<file path="src/rtl/m6800_pkg.sv">
// Shared types, defaults and parameter legality check for the 6800-style bus emulator.
package m6800_pkg;

    typedef enum logic [1:0] {
        StIdle   = 2'd0,
        StArmed  = 2'd1,
        StDtWait = 2'd2,
        StDtack  = 2'd3
    } bus_state_e;

    localparam int unsigned DefEDiv    = 10;
    localparam int unsigned DefELow    = 6;
    localparam int unsigned DefVmaSlot = 3;

    function automatic bit params_legal(input int unsigned e_div,
                                        input int unsigned e_low,
                                        input int unsigned vma_slot,
                                        input int unsigned dtack_delay,
                                        input int unsigned sync_stages,
                                        input int unsigned cnt_w);
        return (e_div >= 4) && (e_div <= 16) &&
               (e_low >= 1) && (e_low <= e_div - 1) &&
               (vma_slot + 2 <= e_low) &&
               (dtack_delay <= 7) &&
               (sync_stages >= 1) && (sync_stages <= 3) &&
               (cnt_w >= 1) && (cnt_w <= 16) &&
               ((32'd1 << cnt_w) >= e_div);
    endfunction

endpackage

</file>
<file path="src/rtl/m6800_bus_emu_if.sv">
// CPU-side pins seen by the 6800 bus emulator: VPA/AS/CPUSPACE in, E/VMA/DTACK/BUSY out.
interface m6800_bus_emu_if;

    logic VPA_n;
    logic CPUSPACE;
    logic AS_CPU_n;
    logic E;
    logic E_RISE;
    logic E_FALL;
    logic VMA_n;
    logic M6800_DTACK_n;
    logic BUSY;

    modport master (
        output VPA_n, CPUSPACE, AS_CPU_n,
        input  E, E_RISE, E_FALL, VMA_n, M6800_DTACK_n, BUSY
    );

    modport slave (
        input  VPA_n, CPUSPACE, AS_CPU_n,
        output E, E_RISE, E_FALL, VMA_n, M6800_DTACK_n, BUSY
    );

endinterface

</file>
<file path="src/rtl/bus_sync.sv">
// Flop-chain synchroniser for an active-low async pin; resets to the deasserted (1) level.
module bus_sync #(
    parameter int unsigned Stages = 2
) (
    input  logic clk_i,
    input  logic rst_i,
    input  logic d_i,
    output logic q_o
);

    logic [Stages-1:0] chain_q;

    always_ff @(posedge clk_i) begin
        if (rst_i) begin
            chain_q <= '1;
        end else begin
            chain_q[0] <= d_i;
            for (int i = 1; i < int'(Stages); i++) begin
                chain_q[i] <= chain_q[i-1];
            end
        end
    end

    assign q_o = chain_q[Stages-1];

endmodule

</file>
<file path="src/rtl/m6800_bus_emu.sv">
// 6800-style synchronous bus emulator: divides C7M into E, asserts VMA_n in the E slot for
// VPA-qualified cycles and returns M6800_DTACK_n after E falls.
module m6800_bus_emu
    import m6800_pkg::*;
#(
    parameter int unsigned E_DIV       = DefEDiv,
    parameter int unsigned E_LOW       = DefELow,
    parameter int unsigned VMA_SLOT    = DefVmaSlot,
    parameter int unsigned DTACK_DELAY = 0,
    parameter int unsigned SYNC_STAGES = 2,
    parameter int unsigned CNT_W       = 4
) (
    input  logic             C7M,
    input  logic             RESET,
    m6800_bus_emu_if.slave   bus
);

    if (!params_legal(E_DIV, E_LOW, VMA_SLOT, DTACK_DELAY, SYNC_STAGES, CNT_W))
    begin : g_param_check
        $error("m6800_bus_emu: illegal parameter set");
    end

    localparam logic [CNT_W-1:0] CntLast = CNT_W'(E_DIV - 1);
    localparam logic [CNT_W-1:0] CntLow  = CNT_W'(E_LOW);
    localparam logic [CNT_W-1:0] CntSlot = CNT_W'(VMA_SLOT);
    localparam logic [2:0]       DlyLoad = 3'(DTACK_DELAY);

    logic vpa_s;
    logic as_s;

    bus_sync #(
        .Stages (SYNC_STAGES)
    ) u_sync_vpa (
        .clk_i (C7M),
        .rst_i (RESET),
        .d_i   (bus.VPA_n),
        .q_o   (vpa_s)
    );

    bus_sync #(
        .Stages (SYNC_STAGES)
    ) u_sync_as (
        .clk_i (C7M),
        .rst_i (RESET),
        .d_i   (bus.AS_CPU_n),
        .q_o   (as_s)
    );

    // E divider: flags are registered from the next count so they line up with e_cnt_q
    logic [CNT_W-1:0] e_cnt_q, e_cnt_d;
    logic             e_q, e_rise_q, e_fall_q;

    assign e_cnt_d = (e_cnt_q == CntLast) ? '0 : e_cnt_q + 1'b1;

    always_ff @(posedge C7M) begin
        if (RESET) begin
            e_cnt_q  <= '0;
            e_q      <= 1'b0;
            e_rise_q <= 1'b0;
            e_fall_q <= 1'b0;
        end else begin
            e_cnt_q  <= e_cnt_d;
            e_q      <= (e_cnt_d >= CntLow);
            e_rise_q <= (e_cnt_d == CntLow);
            e_fall_q <= (e_cnt_d == '0);
        end
    end

    bus_state_e state_q, state_d;
    logic       vma_n_q, vma_n_d;
    logic       dtack_n_q, dtack_n_d;
    logic [2:0] dly_q, dly_d;

    always_comb begin
        state_d   = state_q;
        vma_n_d   = vma_n_q;
        dtack_n_d = dtack_n_q;
        dly_d     = dly_q;
        case (state_q)
            StIdle: begin
                if ((e_cnt_q == CntSlot) && !vpa_s && !as_s && !bus.CPUSPACE) begin
                    vma_n_d = 1'b0;
                    state_d = StArmed;
                end
            end
            StArmed: begin
                // abort wins over a DTACK that would otherwise assert on this edge
                if (as_s || vpa_s) begin
                    vma_n_d   = 1'b1;
                    dtack_n_d = 1'b1;
                    state_d   = StIdle;
                end else if (e_cnt_q == CntLast) begin
                    if (DTACK_DELAY == 0) begin
                        dtack_n_d = 1'b0;
                        state_d   = StDtack;
                    end else begin
                        dly_d   = DlyLoad;
                        state_d = StDtWait;
                    end
                end
            end
            StDtWait: begin
                if (as_s || vpa_s) begin
                    vma_n_d   = 1'b1;
                    dtack_n_d = 1'b1;
                    state_d   = StIdle;
                end else if (dly_q == 3'd1) begin
                    dtack_n_d = 1'b0;
                    state_d   = StDtack;
                end else begin
                    dly_d = dly_q - 3'd1;
                end
            end
            StDtack: begin
                if (as_s) begin
                    vma_n_d   = 1'b1;
                    dtack_n_d = 1'b1;
                    state_d   = StIdle;
                end
            end
            default: begin
                vma_n_d   = 1'b1;
                dtack_n_d = 1'b1;
                state_d   = StIdle;
            end
        endcase
    end

    always_ff @(posedge C7M) begin
        if (RESET) begin
            state_q   <= StIdle;
            vma_n_q   <= 1'b1;
            dtack_n_q <= 1'b1;
            dly_q     <= '0;
        end else begin
            state_q   <= state_d;
            vma_n_q   <= vma_n_d;
            dtack_n_q <= dtack_n_d;
            dly_q     <= dly_d;
        end
    end

    assign bus.E             = e_q;
    assign bus.E_RISE        = e_rise_q;
    assign bus.E_FALL        = e_fall_q;
    assign bus.VMA_n         = vma_n_q;
    assign bus.M6800_DTACK_n = dtack_n_q;
    assign bus.BUSY          = (state_q != StIdle);

endmodule

</file>
<file path="src/flat_wrapper.sv">
// flat-port wrapper written by rule: the top's interface ports become plain ports
module m6800_bus_emu_flat import m6800_pkg::*;
#(
    parameter int unsigned E_DIV       = DefEDiv,
    parameter int unsigned E_LOW       = DefELow,
    parameter int unsigned VMA_SLOT    = DefVmaSlot,
    parameter int unsigned DTACK_DELAY = 0,
    parameter int unsigned SYNC_STAGES = 2,
    parameter int unsigned CNT_W       = 4
)
  (C7M, RESET, bus_VPA_n, bus_CPUSPACE, bus_AS_CPU_n, bus_E, bus_E_RISE, bus_E_FALL, bus_VMA_n, bus_M6800_DTACK_n, bus_BUSY);
  m6800_bus_emu_if bus_i ();
  input  logic C7M;
  input  logic RESET;
  input wire logic [$bits(bus_i.VPA_n)-1:0] bus_VPA_n;
  input wire logic [$bits(bus_i.CPUSPACE)-1:0] bus_CPUSPACE;
  input wire logic [$bits(bus_i.AS_CPU_n)-1:0] bus_AS_CPU_n;
  output wire logic [$bits(bus_i.E)-1:0] bus_E;
  output wire logic [$bits(bus_i.E_RISE)-1:0] bus_E_RISE;
  output wire logic [$bits(bus_i.E_FALL)-1:0] bus_E_FALL;
  output wire logic [$bits(bus_i.VMA_n)-1:0] bus_VMA_n;
  output wire logic [$bits(bus_i.M6800_DTACK_n)-1:0] bus_M6800_DTACK_n;
  output wire logic [$bits(bus_i.BUSY)-1:0] bus_BUSY;
  assign bus_i.VPA_n = bus_VPA_n;
  assign bus_i.CPUSPACE = bus_CPUSPACE;
  assign bus_i.AS_CPU_n = bus_AS_CPU_n;
  assign bus_E = bus_i.E;
  assign bus_E_RISE = bus_i.E_RISE;
  assign bus_E_FALL = bus_i.E_FALL;
  assign bus_VMA_n = bus_i.VMA_n;
  assign bus_M6800_DTACK_n = bus_i.M6800_DTACK_n;
  assign bus_BUSY = bus_i.BUSY;
  m6800_bus_emu #(.E_DIV(E_DIV), .E_LOW(E_LOW), .VMA_SLOT(VMA_SLOT), .DTACK_DELAY(DTACK_DELAY), .SYNC_STAGES(SYNC_STAGES), .CNT_W(CNT_W)) u_core (.C7M(C7M), .RESET(RESET), .bus(bus_i));
endmodule
</file>
<file path="config.mk">
export PLATFORM = asap7
export DESIGN_NAME = m6800_bus_emu_flat
export DESIGN_NICKNAME = d
export VERILOG_FILES = /design/src/rtl/m6800_pkg.sv /design/src/rtl/m6800_bus_emu_if.sv /design/src/rtl/bus_sync.sv /design/src/rtl/m6800_bus_emu.sv /design/src/flat_wrapper.sv
export SDC_FILE = /design/constraint.sdc
export NUM_CORES = 1
export LEC_CHECK = 0
export ABC_AREA = 0
export BUFFER_PORTS_ARGS = -buffer_cell BUFx2_ASAP7_75t_R
export CORE_AREA = 1.2 1.2 5.5 7.3
export CORNER = BC
export DETAILED_ROUTE_END_ITERATION = 6
export DIE_AREA = 0 0 6.7 8.5
export GPL_TIMING_DRIVEN = 0
export PLACE_DENSITY = 0.69
export SYNTH_ARGS = -nofsm -noshare
export SYNTH_HDL_FRONTEND = slang
export SYNTH_SLANG_ARGS = --single-unit
</file>
<file path="constraint.sdc">
# times in ps, capacitances in fF
create_clock -name C7M -period 169 [get_ports C7M]
set_input_delay 33.8 -clock C7M [delete_from_list [all_inputs] [get_ports C7M]]
set_output_delay 33.8 -clock C7M [all_outputs]
set_load 0.5 [all_outputs]
</file>
==> results of run 1 <==
## routing by layer
metal  wire length [um]  GRT usage (%)  share of wire, %  vias up
M1                    -              -                 -      323
M5                    6           2.39               3.7        0
M2                   62           7.81                38      377
M7                    0              0                 0        -
M4                   12           2.07               7.4        9
M3                   80           8.28                49       24
M6                    0              0                 0        0
## registers in the layout, indices dropped and copies added (netlist names), 2 cells and up
register / count
u_core.state_q: 2
u_core.u_sync_as.chain_q: 2
u_core.dly_q: 3
u_core.e_cnt_q: 4
u_core.u_sync_vpa.chain_q: 2
## worst max-delay path: cells and delay by family (launching register included)
family        cells  cell delay (ps)
simple gates      1               23
buf+inv           2               23
flops             1               49
## metrics by stage
| step | area, um^2 | setup slack, ps | power [uW] | cells | util (%) |
|---|---|---|---|---|---|
| 2_1_floorplan | 11.8 | 17.7 | 200 | 91 | - |
| 3_3_place_gp | 13.8 | 13.6 | 205 | 145 | 55.1 |
| 3_5_place_dp | 13.8 | 11.9 | 206 | 145 | 55.1 |
| 4_1_cts | 14.1 | 4.59 | 291 | 149 | 56.5 |
| 5_1_grt | 14.2 | 0.397 | 297 | 150 | 56.8 |
| 6_report | 14.2 | 8.21 | 287 | 150 | 56.8 |
## cells in the mapped netlist
| master | instances | share of area [%] |
|---|---|---|
| OR3x4 | 1 | 1.1 |
| OR3x1 | 5 | 3.7 |
| OAI21x1 | 3 | 3.0 |
| XNOR2x1 | 1 | 1.5 |
| INVx1 | 16 | 5.9 |
| AND3x1 | 4 | 3.0 |
| NOR2x1 | 2 | 1.5 |
| AND2x2 | 5 | 3.7 |
| AO221x1 | 1 | 1.2 |
| AND4x2 | 1 | 0.99 |
| BUFx6f | 1 | 1.2 |
| AO21x1 | 3 | 2.2 |
| OA21x2 | 5 | 4.3 |
| AND4x1 | 2 | 1.7 |
| BUFx2 | 2 | 1.2 |
| NAND2x1 | 5 | 3.7 |
| OR4x1 | 2 | 1.7 |
| BUFx3 | 1 | 0.74 |
| DFFHQNx1 | 18 | 45 |
| MAJx2 | 1 | 1.1 |
| INVx2 | 1 | 0.50 |
| XOR2x2 | 1 | 1.4 |
| OAI22x1 | 1 | 1.2 |
| NAND2x2 | 1 | 1.2 |
| AND5x1 | 1 | 0.99 |
| OR2x2 | 3 | 2.2 |
| XNOR2x2 | 1 | 1.4 |
| AOI21x1 | 2 | 2.0 |
| OR3x2 | 1 | 0.87 |
## power breakdown
part | total, uW | internal, uW | switching [uW]
Combinational | 31.8 | 16.0 | 15.8
Sequential | 167 | 164 | 3.24
Clock | 88.4 | 38.3 | 50.1
## how the worst max path moves through the flow
stage / end / cells past startpoint / slack [ps]
5_1_grt: bus_BUSY / 3 / 0.4
3_5_place_dp: u_core.dly_q[2] / 5 / 12
3_3_place_gp: u_core.dly_q[2] / 5 / 14
4_1_cts: bus_BUSY / 3 / 5
6_report: bus_BUSY / 3 / 8
2_1_floorplan: u_core.dly_q[2] / 5 / 18
## logic make-up after synthesis
family	after synthesis	share of synthesized area (%)
xor gates and xnor gates	3	4.21
buffers and inverters	21	9.65
AOI/OAI and AO/OA	15	14.0
adders and majority gates	1	1.11
and+or+nand+nor	33	26.5
DFF	18	44.6
## final cells by class
cell class / count / area [um^2]
Inverter: 17 / 0.758
Multi-Input combinational cell: 52 / 5.39
Clock buffer: 4 / 0.335
Tap cell: 44 / 1.28
Timing Repair Buffer: 11 / 0.816
Sequential cell: 18 / 5.25
Fill cell: 151 / 10.8
Buffer: 4 / 0.379
## cell usage in the layout (no fill, tap or decap), types with 4 or more instances in the layout
master / netlist / final
DFFHQNx1: 18 / 18
INVx1: 16 / 16
BUFx2: 2 / 15
AND2x2: 5 / 5
OR3x1: 5 / 5
NAND2x1: 5 / 5
OA21x2: 5 / 5
AND3x1: 4 / 4
==> flow_results.org, run 1 <==
** Run status
- The flow ran to the end, and the final reports show no timing, DRC or antenna violations.

** Global route
- Aggregate global-route resource usage :: about 4.2%
- Remaining global-route overflow :: 0
- Entering global routing, the biggest net connects 11 pins.
- Global-route wire length before repair :: just under 300 um
- The number of global-route vias before repair is roughly 760.

** Drt
- In the routed design, unresolved DRC markers number 0.
- The first routing iteration left 8 violations.
- Via total after detailed routing :: 733
- In this run the remaining antenna-violating nets after routing total 0.
- Drt via density :: 4.89
- Average routed wire per standard cell :: around 1.1 um
- Number of iterations in the first detailed-routing pass :: 2
- Overall routed net length :: ~160 um

** Worst hold path
- Sink of the worst hold path :: u_core.u_sync_as.chain_q[0]
- Type of the tightest min-delay check :: primary input to flip-flop
- The startpoint identified for the worst hold timing path is bus_AS_CPU_n.
- The worst hold path passes through 2 cells.

** Setup path
- Worst Setup SP :: u_core.state_q[1]
- Library cell contributing the largest single delay on the critical path :: DFFHQNx1
- For the worst setup path, the data arrival time is ~130 ps.
- Worst Reg-to-Reg Cells :: 5
- Worst reg2reg path endpoint :: u_core.bus.M6800_DTACK_n
- Along the worst path, the maximum fanout reaches 4.
- For the worst setup path, the data required time is roughly 140 ps.
- Worst Setup End Kind :: output pin
- The critical path in this run is classified as flip-flop to output pin.
- Worst setup SP type :: flip-flop
- Setup slack on the worst flop-to-flop path :: around 14 ps
- The largest single stage delay on the critical path is between 40 and 50 ps.
- The worst register-to-register path begins at u_core.e_cnt_q[3].
- CP cell instances :: AND2x2, INVx1, BUFx2

** STA
- Final Hold Viols :: 0
- Setup violations remaining at the end of the flow were counted as 0.
- Hold slack :: 12.1 ps
- FMAX :: between 6000 and 7000 MHz
- Transition time at the pin with the least slew margin :: around 44 ps
- Count of pins over their slew limit :: 0
- Across the routed clock network, the largest skew measured is approximately 2.7 ps.
- Dividing the final minimum period by the clock period gives around 95%.
- For the final routed database, the setup TNS stands at 0 ps.
- Setup repair after global routing missed its margin :: false
- Max-Slew Margin vs Limit :: a little under nine tenths
- Final critical-path required period :: between 150 and 200 ps

** Job
- Max-cap violation count :: 0

** Die
- The die is around 6.7 um wide.
- The initialized floorplan defines 22 standard-cell rows.
- Placeable core area :: 25.0 um^2
- Die Area :: approximately 57 um^2
- Once the floorplan was initialized, standard cells occupied 47.1% of the core.
- Pin placement for this block handled 11 I/O pins.
- The die is ~8.5 um tall.

** Clocking
- The number of clock buffers added by TritonCTS is 3.
- The number of setup buffers added after CTS is 0.
- Clock tree from TritonCTS :: done
- The tree is rooted in a BUFx2.
- Worst skew pair latency :: between 30 and 40 ps
- Buffer depth of the longest clock path :: 2
- Cells resized by post-CTS repair :: 0
- CTS clk-pin slew, worst paths :: between 20 and 25 ps
- Buffers inserted to repair hold after CTS numbered 0.
- For this design, the sink count on the clock tree is 18.
- In this run the number of H-tree levels came out at 1.

** Synth
- For this run, the register share of the synthesized area comes to 44.6%.
- Post-Synthesis Mean Instance Area :: 0.129 um^2
- For this run, the number of Yosys warnings is 1.
- The number of nets handed over by synthesis was 96.
- The number of different library cells used by synthesis comes to 29.
- Number of cells produced by synthesis :: 91
- In this run, synthesis produced a sequential element count of 18.
- The cell area that synthesis handed to floorplanning was ~12 um^2.

** Finish
- Area Overhead vs Synth :: 20.7%
- The number of antenna diodes in the final layout is 0.
- Layout Nets :: around 110
- Ratio of cells with drive above 1 in the final layout :: 37.7%

** Placement
- At the end of routability-driven placement, the weighted congestion stood at around 0.46.
- Quantity of I/O buffers inserted on ports :: 10
- The wire-length estimate of the detail-placed layout is 131 um.

** Pwr
- Power per cell area :: roughly 20000 mW/mm^2
- The analysis attributes to cell leakage a power of approximately 0.009 uW.
- Across the VDD grid, the largest voltage drop is roughly 6500 uV.
Power figures use the tool's default switching activity.
==> inputs of run 2 (changes only) <==
Settings changed: PLACE_DENSITY 0.69 to 0.71.
Clock period 169 ps to 140 ps, I/O delays scaled along.
==> run 2 against run 1 <==
The flow now finishes with violations (setup timing). Combinational power is 38% higher. Register-to-register slack worse by 18 ps. Clock skew is 0.39 ps lower. Worst hold slack worse by 6.4 ps. Worst setup slack worse by 18 ps. Flip-flop and latch count stayed put. Critical path depth stayed put. Design area is 7.3% higher. Sequential share of layout area is 2.3 points lower. Global-route usage is 0.35 points higher. Core utilization is 4.1 points higher. First-iteration DRC count is 50% lower. Critical path type unchanged.
==> flow_results.org, run 2 (synthesis results as in run 1) <==
** Finish
- Ratio of cells with drive above 1 in the final layout :: 48.3% (+11 points)
- Final core area utilization :: 61.0% (+4.1 points)
- In the final layout, the registers with the most flip-flops are u_core.e_cnt_q: 4 flops, u_core.dly_q: 3 flops.
- Area taken by flip-flops and latches :: 5.28 um^2 (+0.56%)
- The library cell used most frequently in the layout, excluding fill and tap cells, is DFFHQNx1.
- The flip-flop count of the largest register after layout was 4 (unchanged).
- Top reg by flops :: u_core.e_cnt_q
- Area Overhead vs Synth :: 29.5%
- The non-filler instance count after layout is 160 (+6.7%).
- The final net count came to 122 (+8.9%).
- The number of antenna repair diodes was 0 (unchanged).
- Area of the multi-input gates :: 5.45 um^2 (+1.1%)
- In the layout the commonest cells are DFFHQNx1, BUFx3, INVx1, BUFx2.
- Layout fillers :: 143 (-5.3%)

** Global route
- The number of global-route vias before repair is 817 (+8.2%).
- The global-route wire length before repair was 322 um (+9.9%).
- Fraction of M3 tracks used by global routing :: 9.70% (+1.4 points)
- The M4 layer usage reported by global route came to 2.22% (+0.15 points).
- Most heavily used metal layer in global routing :: M3
- Remaining global-route overflow :: 0 (unchanged)
- Largest net degree at the start of global routing :: 11 (unchanged)
- The global-route usage over all layers came to 4.54% (+0.35 points).
- GR Util M2 :: 8.33% (+0.53 points)

** Drt
- The detailed router's first-iteration violation count is 4 (-4).
- Number of iterations in the first detailed-routing pass :: 2 (unchanged)
- The number of vias after detailed routing was 781 (+6.5%).
- Average routed wire per standard cell :: 1.13 um (+4.1%)
- Count of nets left with antenna violations after detail routing :: 0 (unchanged)
- The total routed wirelength was 181 um (+11%).
- Drt via density :: 4.88 (-0.11%)
- The DRC violations left was 0 (unchanged).

** STA
- Max-Slew Margin vs Limit :: 89.0% (+2.9 points)
- Final critical-path required period :: 150 ps
- Final Hold Viols :: 0 (unchanged)
- The largest clock skew in the final design is 2.30 ps (-0.392 ps).
- Setup repair after global routing missed its margin :: true
- Transition time at the pin with the least slew margin :: 35.2 ps (-9.13 ps)
- After layout, the worst path uses 107% of the clock period.
- Count of pins over their slew limit :: 0 (unchanged)
- The slack of the critical path was -9.85 ps (-18.1 ps).
- The number of setup violations in the final report came to 3 (+3).
- Derived from the worst setup path, the maximum achievable clock frequency is 6670 MHz.

** Pwr
- The power density relative to cell area came to 23300 mW/mm^2 (+15%).
- The leakage power is 0.0102 uW (+16%).
- VDD IR-drop max :: 7970 uV (+22%)

** Die
- Placeable core area :: 25.0 um^2 (unchanged)
- Die Area :: 57.0 um^2 (unchanged)
- The row count is 22 (unchanged).
- Vertical extent of the die :: 8.50 um (unchanged)
- The initial cell density of the core came to 47.1% (unchanged).
- The floorplan die width came to 6.70 um (unchanged).
- I/O pin total :: 11 (unchanged)

** Setup path
- STA classifies the critical path startpoint as a flip-flop.
- Worst Path Buf+Inv :: 2 (unchanged)
- The worst register-to-register path ends at u_core.state_q[0].
- The maximum fanout count along the critical path was 4 (unchanged).
- CP cell instances :: AND2x2, INVx2, BUFx3
- Arr. time, crit path :: 122 ps (-5 ps)
- Worst Setup End Kind :: output pin
- Library cell contributing the largest single delay on the critical path :: DFFHQNx1
- The worst register-to-register path begins at u_core.state_q[0].
- Dominant delay contributor by cell family on the critical path :: flip-flops
- The worst setup path is of the flip-flop to output pin kind.
- Max stage delay on crit path :: 49 ps (about the same)
- The worst setup slack for register-to-register paths came to -4 ps (-18 ps).
- The required time of the critical path was 112 ps (-23 ps).
- Worst Reg-to-Reg Cells :: 6 (+1)

** Placement
- Cell count after placement :: 145 (unchanged)
- The worst setup timing slack at the placement stage came to -8.51 ps (-20.4 ps).
- Quantity of I/O buffers inserted on ports :: 10 (unchanged)
- Final RePlAce weighted congestion :: 0.452 (-1.7%)
- The placed wire-length estimate is 128 um (-2.4%).

** Clocking
- Cts bufs inserted :: 3 (unchanged)
- Clock tree from TritonCTS :: done
- The number of buffers on the longest clock path came to 2 (unchanged).
- In this run the clock root is driven by a BUFx2.
- CTS clk-pin slew, worst paths :: 24 ps (about the same)
- The number of sinks on the clock net came to 18 (unchanged).
- Worst skew pair latency :: 33 ps (about the same)
- The deepest level of the CTS H-tree is 1 (unchanged).

** Worst hold path
- Hold Startpoint :: bus_VPA_n
- Type of the tightest min-delay check :: primary input to flip-flop
- Sink of the worst hold path :: u_core.u_sync_vpa.chain_q[0]
- Number of cells traversed by the worst hold path :: 2 (unchanged)

** Run status
- Violated checks :: setup timing
- Outcome :: finished, violations left

** Job
- Max-cap violation count :: 0 (unchanged)
[run 2: cell count changes in the layout (fill, tap and decap cells not counted)]
cell / previous run / this run
BUFx2: 15 / 13
NOR2x2: 0 / 1
DFFHQNx1: 18 / 16
INVx2: 1 / 4
NOR2x1: 2 / 1
BUFx3: 2 / 14
INVx1: 16 / 13
DFFHQNx2: 0 / 2
[run 2: worst max-delay path by stage]
stage | from | slack, ps | cells after the start | endpoint
6_report | u_core.state_q[1] | -10 | 3 | bus_BUSY
5_1_grt | u_core.state_q[1] | -14 | 3 | bus_BUSY
4_1_cts | u_core.state_q[1] | -11 | 3 | bus_BUSY
3_5_place_dp | u_core.u_sync_as.chain_q[1] | -9 | 5 | u_core.dly_q[2]
3_3_place_gp | u_core.u_sync_as.chain_q[1] | -7 | 5 | u_core.dly_q[2]
2_1_floorplan | u_core.u_sync_as.chain_q[1] | -4 | 5 | u_core.dly_q[2]
[run 2: layer usage]
| metal | vias up | wire (um) | share of wire (%) |
|---|---|---|---|
| M7 | - | 0 | 0 |
| M6 | 0 | 0 | 0 |
| M5 | 0 | 4 | 2.2 |
| M2 | 403 | 66 | 36 |
| M4 | 8 | 15 | 8.3 |
| M1 | 342 | - | - |
| M3 | 28 | 95 | 52 |
[run 2: metrics by stage]
step / setup TNS (ps) / hold slack [ps] / total power (uW) / cell area [um^2]
3_3_place_gp: -27.6 / 30.6 / 248 / 13.9
2_1_floorplan: -7.15 / 30.4 / 242 / 11.9
6_report: -15.0 / 5.69 / 355 / 15.3
5_1_grt: -41.4 / 4.78 / 364 / 15.3
4_1_cts: -14.0 / 5.33 / 355 / 15.2
3_5_place_dp: -30.0 / 32.1 / 248 / 13.9
[run 2: what timing repair did]
item / 4_1_cts / 5_1_grt
endpoints found under the hold margin: 0 / 0
setup endpoints to repair: 6 / 8
cloned: 0 / 0
pin swaps: 4 / 1
resized for setup: 3 / 1
hold buffers: 0 / 0
setup buffers: 11 / 0
[run 2: report_power, final]
group          internal, uW  total [uW]  switching (uW)
combinational          22.7        43.8            21.0
sequential              198         201            3.28
clock                  46.3         110            63.4
total                   267         355            87.7
[run 2: cell type report]
| cell class | count | area share [%] |
|---|---|---|
| plain buffers | 4 | 2.58 |
| clock buffers | 4 | 2.20 |
| inverters | 17 | 5.26 |
| multi-input cells | 52 | 35.8 |
| flip-flops and latches | 18 | 34.6 |
| well taps | 44 | 8.41 |
| repair buffers | 21 | 11.2 |
==> inputs of run 3 (changes only) <==
Settings changed: REMOVE_ABC_BUFFERS from default to 1.
==> run 3 against run 2 <==
Die area stayed put. The flow still finishes with violations (setup timing). Non-clock buffer count stayed put. Core utilization is 0.12 points higher. Combinational power is 4.8% higher. Via count is 0.90% higher. Largest cell class unchanged. Sequential share of layout area is 0.22 points higher. Critical path type unchanged. Largest power group unchanged.
==> flow_results.org, run 3 (synthesis results as in run 1) <==
** Drt
- The DRC violations left came to 0 (unchanged).
- Overall routed net length :: 175 um (-3.3%)
- Average routed wire per standard cell :: 1.09 um (-3.3%)
- The average via count per standard cell came to 4.93 (+0.90%).
- Count of routing violations after the opening detailed-route iteration :: 4 (unchanged)
- The number of vias after detailed routing was 788 (+0.90%).
- Number of iterations in the first detailed-routing pass :: 3 (+1)
- Count of nets left with antenna violations after detail routing :: 0 (unchanged)

** Setup path
- CP cell instances :: AND2x2, INVx2, BUFx3
- The worst setup path is of the flip-flop to output pin kind.
- For this design, the slowest cell found on the critical path is DFFHQNx1.
- The worst setup path is captured at an output pin.
- The maximum cell stage delay along the critical path was 45 ps (-4 ps).
- Setup slack on the worst flop-to-flop path :: -0.2 ps (+4 ps)
- In this run the critical register-to-register path is captured at u_core.dly_q[2].
- The maximum fanout count along the critical path is 3 (-1).
- Worst setup SP type :: flip-flop
- The worst endpoint data arrival time was 116 ps (-6 ps).
- Worst Reg-to-Reg Cells :: 5 (-1)
- The required time of the critical path is 112 ps (about the same).
- FF-to-FF Start :: u_core.state_q[1]

** Global route
- The global-route usage over all layers came to 4.42% (-0.12 points).
- Via count of the first global-routing pass :: 804 (-1.6%)
- The global-route wire length before repair is 311 um (-3.4%).
- The total congestion overflow after global routing is 0 (unchanged).
- Largest net degree at the start of global routing :: 12 (+1)

** STA
- FMAX :: 6930 MHz (+3.8%)
- Transition time at the pin with the least slew margin :: 60.5 ps (+25.3 ps)
- The slack of the critical path came to -4.32 ps (+5.52 ps).
- Final Hold Viols :: 0 (unchanged)
- Final critical-path required period :: 144 ps (-5.52 ps)
- Setup repair after global routing could not meet its margin everywhere.
- Fraction of the cycle the final worst path needs :: 103% (-3.9 points)
- The sum of negative setup slack came to -4.52 ps (+10.5 ps).
- Count of pins over their slew limit :: 0 (unchanged)
- The number of setup violations in the final report was 2 (-1).
- The largest clock skew in the final design came to 2.33 ps (+0.0353 ps).
- The headroom to the max-slew limit is 81.1% (-7.9 points).

** Finish
- Area taken by flip-flops and latches :: 5.32 um^2 (+0.83%)
- In the final layout, the registers with the most flip-flops are u_core.e_cnt_q: 4 flops, u_core.dly_q: 3 flops.
- Number of flip-flops under the largest register name :: 4 (unchanged)
- The core occupancy in the finished layout is 61.1% (+0.12 points).
- The number of antenna repair diodes is 0 (unchanged).
- Ratio of cells with drive above 1 in the final layout :: 49.1% (+0.86 points)
- Area Overhead vs Synth :: 29.7%
- The non-filler instance count after layout came to 160 (unchanged).
- Layout fillers :: 147 (+2.8%)
- u_core.e_cnt_q holds more flip-flops than any other register.
- Area of the multi-input gates :: 5.45 um^2 (unchanged)
- The final net count is 122 (unchanged).
- Most used cells in the layout excluding fill and tap cells :: INVx1, BUFx3, DFFHQNx1, BUFx2
- Design Area, Final :: 15.3 um^2 (+0.19%)

** Worst hold path
- The worst hold path stage count was 2 (unchanged).
- The min-delay analysis places its worst path in the category primary input to flip-flop.
- Hold Startpoint :: bus_AS_CPU_n
- Sink of the worst hold path :: u_core.u_sync_as.chain_q[0]

** Clocking
- CTS clk-pin slew, worst paths :: 23 ps (about the same)
- Number of sinks on the clock net :: 18 (unchanged)
- Clock tree from TritonCTS :: done
- The deepest level of the CTS H-tree came to 1 (unchanged).
- The clock latency on the worst-skew pair came to 33 ps (about the same).
- CTS root buffer :: BUFx2
- The TritonCTS buffer count is 3 (unchanged).
- Buffer depth of the longest clock path :: 2 (unchanged)

** Placement
- The placed wire-length estimate is 128 um (+0.23%).
- The routability congestion estimate came to 0.450 (-0.44%).
- The quantity of I/O buffers inserted on ports is 10 (unchanged).
- The number of placed instances with taps included was 141 (-2.8%).
- The standard cell area after detailed placement is 13.4 um^2 (-3.5%).

** Die
- Number of standard-cell rows in the floorplan :: 22 (unchanged)
- The initial cell density of the core is 47.1% (unchanged).
- I/O pin total :: 11 (unchanged)
- The placeable core region was 25.0 um^2 (unchanged).
- Die Area :: 57.0 um^2 (unchanged)
- The chip height is 8.50 um (unchanged).
- The floorplan die width came to 6.70 um (unchanged).

** Pwr
- The leakage power is 0.0104 uW (+2.0%).
- The total power draw came to 357 uW (+0.79%).
- The peak supply drop came to 6850 uV (-14%).
- The power density relative to cell area is 23400 mW/mm^2 (+0.60%).

** Run status
- Outcome :: finished, violations left
- The final reports fail on setup timing.

** Job
- Max-cap violation count :: 0 (unchanged)
-- run 3: report_power, final --
group	internal (uW)	switching [uW]	total, uW
combinational	26.1	19.8	45.9
sequential	199	5.40	204
clock	46.3	61.1	107
-- run 3: timing repair --
| action | 4_1_cts | 5_1_grt |
|---|---|---|
| pin swaps | 3 | 4 |
| endpoints found under the setup margin | 11 | 7 |
| hold buffers | 0 | 0 |
| setup buffers | 12 | 3 |
| gates resized for setup | 8 | 0 |
-- run 3: area by class of cell --
| cell class | instances | area share (%) |
|---|---|---|
| multi-input cells | 52 | 35.7 |
| flip-flops and latches | 18 | 34.8 |
| repair buffers | 25 | 13.8 |
| well taps | 44 | 8.40 |
| inverters | 17 | 5.06 |
| clock buffers | 4 | 2.19 |
-- run 3: critical path, delay by kind of cell, from the launching register on --
kind                   cells  cell delay [ps]
buffers and inverters      2               18
DFF                        1               45
and+or+nand+nor            1               20
-- run 3: worst max-delay path by stage --
stage                                 from                        to  slack, ps
2_1_floorplan  u_core.u_sync_as.chain_q[1]           u_core.dly_q[2]        -11
3_3_place_gp             u_core.e_cnt_q[0]  u_core.bus.M6800_DTACK_n        -17
3_5_place_dp             u_core.e_cnt_q[0]  u_core.bus.M6800_DTACK_n        -19
4_1_cts                  u_core.state_q[0]                  bus_BUSY         -5
5_1_grt                  u_core.state_q[0]                  bus_BUSY        -10
6_report                 u_core.state_q[0]                  bus_BUSY         -4
-- run 3: stage by stage --
stage               setup WS, ps  hold WS, ps
global route               -9.61         4.99
CTS                        -4.97         5.97
finish                     -4.32         6.47
detailed placement         -18.6         31.0
floorplan                  -11.3         30.4
global placement           -17.2         30.6
-- run 3: routing by layer --
metal	global-route usage, %	wire (um)	vias to the layer above
M6	0	0	0
M3	9.59	94	21
M4	1.91	11	6
M1	-	-	343
M2	7.67	62	418
M5	2.31	6	0
M7	0	0	-
